==> config.mk <==
export PLATFORM = asap7
export DESIGN_NAME = pll_reset_seq
export DESIGN_NICKNAME = d
export VERILOG_FILES = /design/src/rtl/pll_reset_seq.sv
export SDC_FILE = /design/constraint.sdc
export NUM_CORES = 1
export LEC_CHECK = 0
export BUFFER_PORTS_ARGS = -buffer_cell BUFx2_ASAP7_75t_R
export CAP_MARGIN = 25
export CELL_PAD_IN_SITES_DETAIL_PLACEMENT = 1
export CELL_PAD_IN_SITES_GLOBAL_PLACEMENT = 1
export CORE_ASPECT_RATIO = 1.1
export CORE_UTILIZATION = 35
export CORNER = BC
export DETAILED_ROUTE_END_ITERATION = 8
export PLACE_DENSITY_LB_ADDON = 0.3
export SLEW_MARGIN = 20
export SYNTH_ARGS = -nofsm -noshare
export SYNTH_HDL_FRONTEND = slang
export SYNTH_SLANG_ARGS = --single-unit
==> constraint.sdc <==
# times in ps, capacitances in fF
create_clock -name clock -period 230 [get_ports clock]
set_input_delay 23 -clock clock [delete_from_list [all_inputs] [get_ports clock]]
set_output_delay 23 -clock clock [all_outputs]
set_load 0.5 [all_outputs]
==> src/rtl/pll_reset_seq.sv <==
// Staged reset sequencer driven by a synchronised PLL lock flag.
// Lock-loss statistics are built only when PLL_RESET_STATUS_EN is defined.
module pll_reset_seq #(
   parameter int LOCK_CYCLES = 1024,
   parameter int STAGES      = 3,
   parameter int STAGE_GAP   = 16,
   parameter int COUNT_WIDTH = 8
) (
   input  logic                   clock,
   input  logic                   reset,
   input  logic                   locked,
   input  logic                   clear_status,
   output logic [STAGES-1:0]      reset_out,
   output logic                   ready,
   output logic [1:0]             state,
   output logic [COUNT_WIDTH-1:0] lock_loss_count,
   output logic                   lock_lost
);

   localparam int LW = $clog2(LOCK_CYCLES + 1);
   localparam int GW = $clog2(STAGE_GAP + 1);
   localparam logic [LW-1:0] LOCK_LAST = LW'(LOCK_CYCLES - 1);
   localparam logic [GW-1:0] GAP_LAST  = GW'(STAGE_GAP - 1);

   typedef enum logic [1:0] {
      WAIT_LOCK = 2'd0,
      STABILIZE = 2'd1,
      RELEASE   = 2'd2,
      RUN       = 2'd3
   } state_t;

   state_t            st;
   logic              lock_m;
   logic              lock_s;
   logic [LW-1:0]     lock_cnt;
   logic [GW-1:0]     gap_cnt;
   logic [STAGES-1:0] next_out;

   // Shifting in a zero releases the next stage, lowest bit first
   assign next_out = reset_out << 1;
   assign state    = st;

   always_ff @(posedge clock or posedge reset) begin
      if (reset) begin
         lock_m <= 1'b0;
         lock_s <= 1'b0;
      end else begin
         lock_m <= locked;
         lock_s <= lock_m;
      end
   end

   always_ff @(posedge clock or posedge reset) begin
      if (reset) begin
         st        <= WAIT_LOCK;
         reset_out <= '1;
         ready     <= 1'b0;
         lock_cnt  <= '0;
         gap_cnt   <= '0;
      end else if (st != WAIT_LOCK && !lock_s) begin
         st        <= WAIT_LOCK;
         reset_out <= '1;
         ready     <= 1'b0;
         lock_cnt  <= '0;
         gap_cnt   <= '0;
      end else begin
         unique case (st)
            WAIT_LOCK: begin
               lock_cnt <= '0;
               if (lock_s) st <= STABILIZE;
            end
            STABILIZE: begin
               if (lock_cnt == LOCK_LAST) begin
                  reset_out <= next_out;
                  gap_cnt   <= '0;
                  if (STAGES == 1) begin
                     st    <= RUN;
                     ready <= 1'b1;
                  end else begin
                     st <= RELEASE;
                  end
               end else begin
                  lock_cnt <= lock_cnt + LW'(1);
               end
            end
            RELEASE: begin
               if (gap_cnt == GAP_LAST) begin
                  gap_cnt   <= '0;
                  reset_out <= next_out;
                  if (next_out == '0) begin
                     st    <= RUN;
                     ready <= 1'b1;
                  end
               end else begin
                  gap_cnt <= gap_cnt + GW'(1);
               end
            end
            RUN: begin
               st <= RUN;
            end
            default: st <= WAIT_LOCK;
         endcase
      end
   end

`ifdef PLL_RESET_STATUS_EN
   logic loss_event;

   // Loss while still stabilising is a glitch, not an event
   assign loss_event = !lock_s && (st == RELEASE || st == RUN);

   always_ff @(posedge clock or posedge reset) begin
      if (reset) begin
         lock_loss_count <= '0;
         lock_lost       <= 1'b0;
      end else if (clear_status) begin
         lock_loss_count <= loss_event ? COUNT_WIDTH'(1) : '0;
         lock_lost       <= loss_event;
      end else if (loss_event) begin
         if (lock_loss_count != '1)
            lock_loss_count <= lock_loss_count + COUNT_WIDTH'(1);
         lock_lost <= 1'b1;
      end
   end
`else
   logic unused_clear;

   assign unused_clear    = clear_status;
   assign lock_loss_count = '0;
   assign lock_lost       = 1'b0;
`endif

endmodule

==> metrics.yaml, run 1 <==
ios: 19
yosysMostFrequentCell: "DFFASRHQNx1"
ys_seq_elements: 24
yosys_warnings: 1
synth-compound-area-share_pct: 24.2
relSlewSlack_pct: 62.3
synthCells: 132
worstSetupPathType: "flip-flop to flip-flop"
power_w: 0.000277
synth_adder_area_share_pct: 0
drt_iter0_drc: 3
required_ps: 254
yosys.area_share.xor_xnor_pct: 1.66
start_util_pct: 36.3
cp.arrival_ps: 243
synth-simple-area-share_pct: 17.0
ys.flop_type: "DFFASRHQNx1"
layout_setup_ws_ps: 10.4
grt_pass1_vias: 1305
seq_area_um2: 9.10
power_density_nw_per_um2: 12100
finalClockSkew_ps: 3.57
grt_max_degree: 19
hold_violations: 0
vias: 1284
layout-drive-gt1-share_pct: 26.2
cts_root_buffer: "BUFx2"
wl_per_cell_um: 1.48
multi_input_area_um2: 8.27
cts_buffers: 3
syn_to_final_growth_pct: 19.0
post-place-ws_ps: 17.7
setup_viol: 0
viasPerCell: 5.63
irDropWorstVdd_v: 0.00226
gp_congestion: 0.503
path_delay_family: "simple AND/OR/NAND/NOR gates"
dp_hpwl_um: 268
final_util_pct: 43.2
wl_m3_um: 193
period_share_pct: 95.5
synth_area_um2: 19.3
port-buffer-count: 8
antenna_left: 0
antenna_cells: 0
htreeDepth: 1
critical-path-max-stage-delay_ps: 56
drt-m2-wl_um: 119
slowest_stage: "DFFASRHQNx1"
crit_path_max_fanout: 8
async_reset_ff_share_pct: 100
power_leakage_nw: 10.4
setup_tns_ps: 0
clock.fmax_mhz: 4550
overflow: 0
core_area_um2: 53.1
wl_m4_um: 16
clkSinkCount: 24
ys_types: 26
clock_latency_ps: 36
fin_crit_ps: 220
clockBufferDepth: 2
synth_top_area_cell: "DFFASRHQNx1"
track_usage_pct: 5.06
cap_violations: 0
crit_buf_inv: 1
outcome: "finished, final reports clean"
cts_tree: "built"
min_path_type: "primary input to flip-flop"
die_h_um: 9.78
final_nets: 177
avgSynthCellArea_um2: 0.146
row_count: 28
critPathLaunchType: "flip-flop"
maxSlewViolCount: 0
rsz0062_at_grt: "no"
grt_pass1_wl_um: 575
drc: 0
synth_top_area_share_pct: 47.2
synth_commonest_cells: "DFFASRHQNx1 (24), INVx1 (14), OA21x2 (13)"
ys_seq_area_share_pct: 47.2
crit_path_end_kind: "flip-flop"
dieWidth_um: 9.08
synth_area_leaders: "DFFASRHQNx1 (47%), OA21x2 (6.9%), OAI21x1 (5.4%)"
max_slew.worst_pin.slew_ps: 121
drt_pre_antenna_iters: 2
die_area_um2: 88.8
clk_pin_slew_worst_paths_ps: 30
path_cells: "OR5x1 > OR3x2 > OA22x2 > INVx8 > AO21x1 > OA21x2"
synth_comb_area_leader: "compound AO/OA/AOI/OAI gates"
drt_wl_total_um: 338
fillCellCount: 361
[through the flow]
step | hold slack (ps) | cells | cell area (µm²)
after detailed placement | 24.1 | 222 | 22.4
after global routing | 4.88 | 228 | 22.9
after CTS | 5.78 | 228 | 22.9
final | 6.56 | 228 | 22.9
after global placement | 24.1 | 222 | 22.4
after floorplan | 13.0 | 163 | 20.6
[what timing repair did]
action,in CTS,in global routing
endpoints found under the setup margin,0,0
gates resized for setup,0,0
hold buffers,2,0
endpoints found under the hold margin,1,0
setup buffers,0,0
[registers in the layout, summed over array words and instances, names as in the netlist]
signal and cells:
reset_out 3, ready 1, lock_s 1, state 2, lock_cnt 11, lock_m 1, gap_cnt 5
[cells in the final DEF (no fill, tap or decap), types with 9 or more instances in the layout]
cell and instances:
AO21x1 11, NAND2x1 9, BUFx2 13, OAI21x1 9, TIEHIx1 24, OA21x2 13, TIELOx1 9, INVx1 14
DFFASRHQNx1 24
[logic make-up after synthesis]
family,Yosys count
AO/OA/AOI/OAI,43
XOR/XNOR,2
buffers and inverters,27
flip-flops,24
other,2
AND/OR/NAND/NOR,34
[layout make-up]
cell class | instances | share of cell area [%]
sequential | 24 | 39.7
tap | 56 | 7.12
clock buffer | 4 | 1.72
inverter | 15 | 3.31
multi-input combinational | 79 | 36.0
timing repair buffer | 17 | 5.85
tie | 33 | 6.29
[worst reg2reg max path: cells and delay by family (launching register included)]
| family | cells | stage delay (ps) |
|---|---|---|
| buffers and inverters | 1 | 12 |
| flip-flops | 1 | 56 |
| AND/OR/NAND/NOR | 2 | 72 |
| AO/OA/AOI/OAI | 3 | 68 |
[routing by layer]
metal / share of wire (%) / global-route usage, %
M7: 0 / 0
M4: 4.7 / 1.25
M2: 35 / 10.1
M5: 2.4 / 1.42
M3: 57 / 11.5
M6: 0 / 0
[worst paths after layout]
check,startpoint,end,slack [ps],depth (start not counted)
max in group asynchronous,reset,lock_cnt[10]$_DFFE_PP0P_,157,3
worst max-delay path,lock_cnt[4]$_DFFE_PP0P_,lock_cnt[9]$_DFFE_PP0P_,10,6
min in group asynchronous,reset,lock_m$_DFF_PP0_,10,2
worst min register to register,lock_m$_DFF_PP0_,lock_s$_DFF_PP0_,32,1
worst min-delay path,locked,lock_m$_DFF_PP0_,7,3
worst max register to register,lock_cnt[4]$_DFFE_PP0P_,lock_cnt[9]$_DFFE_PP0P_,10,6
[report_power, final]
group / internal, W / switching (W) / total, W
logic: 0.0000294 / 0.0000356 / 0.0000650
clock network: 0.0000374 / 0.0000468 / 0.0000843
registers: 0.000114 / 0.0000133 / 0.000128
total: 0.000181 / 0.0000957 / 0.000277
No activity file was read; power rests on OpenSTA's default activity.
==> run 2: changes to the inputs <==
- CORE_UTILIZATION: 35 -> 46
- SKIP_LAST_GASP: default -> 1
==> run 2 against run 1 <==
Against the previous run:
- critical path depth unchanged
- global-route usage up 1.3 points
- final area down 0.32%
- sequential cell count unchanged
- first-iteration DRC count rose to 5.0 times the previous value
- fmax up 2.2%
- routed wire length up 2.4%
- clock power down 0.5%
- via count up 2.6%
- worst setup slack better by 4.6 ps
- clock skew up 0.22 ps
- critical endpoint unchanged
==> metrics.yaml, run 2 (synthesized netlist as in run 1, its figures left out) <==
crit_path_end_kind: "flip-flop"
dp_cells: 215  # -3.2%
drc: 0  # unchanged
clockBufferDepth: 2  # unchanged
max_slew.worst_pin.slew_ps: 73.2  # -47.4 ps
rsz0062_at_grt: "no"
power_frac_clock_pct: 30.3  # about the same
hold_violations: 0  # unchanged
finalClockSkew_ps: 3.79  # +0.225 ps
ctsResizeCount: 0  # unchanged
grt_pass1_wl_um: 578  # +0.52%
layout-drive-gt1-share_pct: 27.0  # +0.85 points
irDropWorstVdd_v: 0.00268  # +18%
power_leakage_nw: 10.6  # +1.9%
vias: 1318  # +2.6%
track_usage_pct: 6.37  # +1.3 points
required_ps: 254  # about the same
top_regs: "lock_cnt x11, gap_cnt x5, reset_out x3"
maxSlewViolCount: 0  # unchanged
port-buffer-count: 8  # unchanged
final_util_pct: 57.8  # +15 points
ios: 19  # unchanged
stdcell_count: 222  # -2.6%
drt_pre_antenna_iters: 2  # unchanged
antenna_left: 0  # unchanged
outcome: "finished, final reports clean"
relSlewSlack_pct: 77.1  # +15 points
clk_pin_slew_worst_paths_ps: 30  # about the same
dieWidth_um: 8.17  # -10%
grt_max_degree: 15  # -4
place_area_um2: 22.2  # -0.65%
power_density_nw_per_um2: 12100  # +0.37%
die_area_um2: 71.8  # -19%
cts_tree: "built"
setup_viol: 0  # unchanged
htreeDepth: 1  # unchanged
regMostFlops: "lock_cnt"
gp_congestion: 0.479  # -4.8%
clkSinkCount: 24  # unchanged
clock_latency_ps: 36  # about the same
critPathLaunch: "lock_cnt[2]$_DFFE_PP0P_"
min_path_type: "primary input to flip-flop"
setup_tns_ps: 0  # unchanged
period_share_pct: 93.5  # -2.0 points
pwr-share-seq_pct: 46.1  # about the same
p_sw_w: 0.0000956  # about the same
worstReg2RegStart: "lock_cnt[2]$_DFFE_PP0P_"
final_cell_mix: "DFFASRHQNx1 (24), TIEHIx1 (24), INVx1 (14), BUFx2 (14), OA21x2 (13)"
clock.fmax_mhz: 4650  # +2.2%
overflow: 0  # unchanged
worstSetupPathType: "flip-flop to flip-flop"
core_area_um2: 39.5  # -25%
final_nets: 179  # +1.1%
cts_root_buffer: "BUFx2"
antenna_cells: 0  # unchanged
pwr-share-comb_pct: 23.6  # about the same
crit_path_max_fanout: 8  # unchanged
design_area_um2: 22.9  # -0.32%
drt_iter0_drc: 15  # +12
cap_violations: 0  # unchanged
hp-start: "locked"
p_sw_share_pct: 34.5  # -0.038 points
row_count: 24  # -14%
grt_pass1_vias: 1328  # +1.8%
drt_wl_total_um: 346  # +2.4%
start_util_pct: 48.7  # +12 points
dp_hpwl_um: 276  # +2.8%
fillCellCount: 306  # -15%
cts_buffers: 3  # unchanged
fin_crit_ps: 215  # -4.63 ps
critPathLaunchType: "flip-flop"
cp.arrival_ps: 239  # -5 ps
wl_per_cell_um: 1.56  # +5.1%
viasPerCell: 5.94  # +5.4%
die_h_um: 8.79  # -10%
intPower_w: 0.000181  # +0.11%
syn_to_final_growth_pct: 18.6
largest_reg_flops: 11  # unchanged
run 2: cell count changes in the layout (fill, tap and decap cells not counted), sizes merged:
cell / change
BUF: +2
run 2: final timing paths:
| path | cells past startpoint | slack (ps) | to |
|---|---|---|---|
| setup / recovery | 6 | 15 | lock_cnt[9]$_DFFE_PP0P_ |
| hold / removal | 3 | 7 | lock_m$_DFF_PP0_ |
| setup reg to reg | 6 | 15 | lock_cnt[9]$_DFFE_PP0P_ |
| hold reg to reg | 1 | 32 | lock_s$_DFF_PP0_ |
| max in group asynchronous | 4 | 167 | lock_s$_DFF_PP0_ |
| min in group asynchronous | 3 | 9 | state[0]$_DFFE_PP0P_ |
run 2: per-stage QoR:
step	power, W	worst slack (ps)	hold WS, ps
floorplan	0.000182	23.2	13.0
global placement	0.000194	23.6	24.1
detailed placement	0.000196	21.8	24.2
CTS	0.000280	16.3	6.29
global route	0.000287	9.97	5.43
finish	0.000277	15.0	6.86
run 2: metal layers:
| layer | wire length [µm] | share of wire (%) | GRT usage (%) | vias up |
|---|---|---|---|---|
| M1 | - | - | - | 494 |
| M2 | 108 | 31 | 11.4 | 750 |
| M3 | 205 | 59 | 15.6 | 60 |
| M4 | 20 | 5.8 | 1.39 | 14 |
| M5 | 12 | 3.5 | 2.17 | 0 |
| M6 | 0 | 0 | 0 | 0 |
| M7 | 0 | 0 | 0 | - |
run 2: power by group through the flow:
stage	combinational [W]	clock [W]	sequential [W]
global placement	0.0000629	0	0.000131
CTS	0.0000656	0.0000859	0.000128
detailed placement	0.0000644	0	0.000131
floorplan	0.0000530	0	0.000129
finish	0.0000654	0.0000839	0.000128
global route	0.0000692	0.0000893	0.000129
run 2: layout make-up:
cell class              instances  area, µm²  area share, %
well taps                      48       1.40           6.12
tie cells                      33       1.44           6.31
multi-input cells              79       8.27           36.2
flip-flops and latches         24       9.10           39.8
inverters                      15      0.758           3.32
clock buffers                   4      0.394           1.72
repair buffers                 19       1.50           6.57
run 2: repair_timing:
| item | 4_1_cts | 5_1_grt |
|---|---|---|
| hold buffers | 3 | 0 |
| setup buffers | 0 | 0 |
| hold endpoints to repair | 8 | 0 |
run 2: worst max-delay path, stage by stage, from the launching register on:
cell and delay (ps):
DFFASRHQNx1 55, OR3x2 34, OR3x2 34, OA22x2 38, INVx8 11, AO21x1 13, OA21x2 15
==> run 3: changes to the inputs <==
- CORE_UTILIZATION: 46 -> 50
- clock period: 230 -> 265 ps (I/O delays scaled with it)
==> run 3 against run 2 <==
Against the previous run:
- combinational power is 18% lower
- clock power is 35% lower
- sequential share of layout area is 1.5 points higher
- register-to-register slack better by 24 ps
==> metrics.yaml, run 3 (synthesized netlist as in run 1, its figures left out) <==
outcome: "finished, final reports clean"
seq_area_um2: 9.10  # unchanged
clkSinkCount: 24  # unchanged
syn_to_final_growth_pct: 14.2
drt_pre_antenna_iters: 2  # unchanged
maxSlewViolCount: 0  # unchanged
largest_reg_flops: 11  # unchanged
final_cell_mix: "DFFASRHQNx1 (24), TIEHIx1 (24), INVx1 (14), BUFx2 (14), OA21x2 (13)"
die_h_um: 8.51  # -3.2%
rsz0062_at_grt: "no"
p_sw_share_pct: 36.8  # +2.3 points
finalClockSkew_ps: 3.15  # -0.638 ps
path_common_cell: "OR3x2"
port-buffer-count: 8  # unchanged
track_usage_pct: 6.54  # +0.17 points
antenna_cells: 0  # unchanged
multi_input_area_um2: 8.27  # unchanged
crit_path_max_fanout: 8  # unchanged
layout-drive-gt1-share_pct: 23.5  # -3.5 points
cts_buffers: 3  # unchanged
die_area_um2: 67.4  # -6.1%
grt_max_degree: 16  # +1
power_w: 0.000221  # -20%
overflow: 0  # unchanged
worstSetupPathType: "flip-flop to flip-flop"
path_cells: "OR3x2 > OR3x2 > OA22x2 > INVx8 > AO21x1 > OA21x2"
clk_pin_slew_worst_paths_ps: 28  # about the same
whs_ps: 10.8  # +3.94 ps
hp-start: "locked"
grt_pass1_wl_um: 557  # -3.6%
max_slew.worst_pin.slew_ps: 68.5  # -4.71 ps
drt_iter0_drc: 19  # +4
hold_violations: 0  # unchanged
vias: 1234  # -6.4%
top_regs: "lock_cnt x11, gap_cnt x5, reset_out x3"
ios: 19  # unchanged
htreeDepth: 1  # unchanged
start_util_pct: 52.7  # +4.0 points
power_frac_clock_pct: 24.8  # -5.5 points
wl_per_cell_um: 1.51  # -2.8%
regMostFlops: "lock_cnt"
power_density_nw_per_um2: 10000  # -17%
intPower_w: 0.000139  # -23%
setup_tns_ps: 0  # unchanged
critPathLaunchType: "flip-flop"
dieWidth_um: 7.92  # -3.1%
grt_pass1_vias: 1258  # -5.3%
cp.arrival_ps: 249  # +11 ps
critical-path-max-stage-delay_ps: 62  # +7 ps
dp_hpwl_um: 252  # -8.7%
required_ps: 288  # +35 ps
crit_path_end_kind: "flip-flop"
core_area_um2: 36.6  # -7.6%
irDropWorstVdd_v: 0.00659  # +150%
worstReg2RegStart: "lock_cnt[0]$_DFFE_PP0P_"
drt_wl_total_um: 321  # -7.2%
final_nets: 172  # -3.9%
fin_crit_ps: 226  # +10.7 ps
power_leakage_nw: 9.40  # -11%
antenna_left: 0  # unchanged
fillCellCount: 287  # -6.2%
cap_violations: 0  # unchanged
viasPerCell: 5.82  # -2.0%
cts_root_buffer: "BUFx2"
pwr-share-comb_pct: 24.4  # +0.8 points
ctsResizeCount: 0  # unchanged
path_delay_family: "simple AND/OR/NAND/NOR gates"
clock.fmax_mhz: 4430  # -4.7%
p_sw_w: 0.0000813  # -15%
cts_tree: "built"
setup_viol: 0  # unchanged
relSlewSlack_pct: 78.6  # +1.5 points
clockBufferDepth: 2  # unchanged
crit_buf_inv: 1  # unchanged
drc: 0  # unchanged
min_path_type: "primary input to flip-flop"
period_share_pct: 85.2  # -8.3 points
pwr-share-seq_pct: 50.8  # +4.7 points
gp_congestion: 0.482  # +0.73%
clock_latency_ps: 36  # about the same
critPathLaunch: "lock_cnt[0]$_DFFE_PP0P_"
slowest_stage: "DFFASRHQNx1"
row_count: 23  # -4.2%
## run 3: cell count changes in the layout (fill, tap and decap cells not counted)
cell / previous run / this run
BUFx8: 1 / 0
BUFx3: 8 / 1
## run 3: final cells by class
cell class	instances	area share [%]
clock buffer	3	0.993
inverter	15	3.44
multi-input combinational	79	37.5
sequential	24	41.3
tap	46	6.09
tie	33	6.56
timing repair buffer	12	4.04
## run 3: timing repair
| action | CTS | global route |
|---|---|---|
| setup buffers | 0 | 0 |
| hold endpoints to repair | 6 | 0 |
| hold buffers | 3 | 0 |
## run 3: worst register-to-register path, stage by stage (launching register included)
cell and delay (ps):
DFFASRHQNx1 62, OR3x2 38, OR3x2 34, OA22x2 39, INVx8 12, AO21x1 13
OA21x2 15
## run 3: worst paths after layout
check | slack, ps | endpoint | cells past startpoint
worst min register to register | 32 | lock_s$_DFF_PP0_ | 1
worst min-delay path | 11 | lock_m$_DFF_PP0_ | 3
min in group asynchronous | 12 | ready$_DFFE_PP0P_ | 3
worst max register to register | 39 | lock_cnt[9]$_DFFE_PP0P_ | 6
max in group asynchronous | 201 | lock_cnt[6]$_DFFE_PP0P_ | 4
worst max-delay path | 39 | lock_cnt[9]$_DFFE_PP0P_ | 6
## run 3: metrics by stage
| stage | area, µm² | setup slack, ps | instances | utilization, % |
|---|---|---|---|---|
| 2_1_floorplan | 20.6 | 58.2 | 163 | - |
| 3_3_place_gp | 21.6 | 48.4 | 206 | 59.0 |
| 3_5_place_dp | 21.6 | 45.6 | 206 | 59.0 |
| 4_1_cts | 22.0 | 40.2 | 212 | 60.2 |
| 5_1_grt | 22.0 | 33.9 | 212 | 60.2 |
| 6_report | 22.0 | 39.3 | 212 | 60.2 |
## run 3: power groups by stage
stage	Sequential [W]	Combinational [W]	Clock, W
2_1_floorplan	0.000112	0.0000460	0
3_3_place_gp	0.000115	0.0000518	0
3_5_place_dp	0.000115	0.0000530	0
4_1_cts	0.000112	0.0000541	0.0000570
5_1_grt	0.000113	0.0000573	0.0000596
6_report	0.000112	0.0000539	0.0000547
## run 3: per-layer routing
layer | wire [µm] | share of wire [%] | GRT usage [%] | vias up
M4 | 21 | 6.5 | 1.80 | 15
M1 | - | - | - | 479
M3 | 179 | 56 | 15.1 | 56
M6 | 0 | 0 | 0 | 0
M5 | 10 | 3.1 | 1.98 | 0
M7 | 0 | 0 | 0 | -
M2 | 109 | 34 | 12.7 | 684
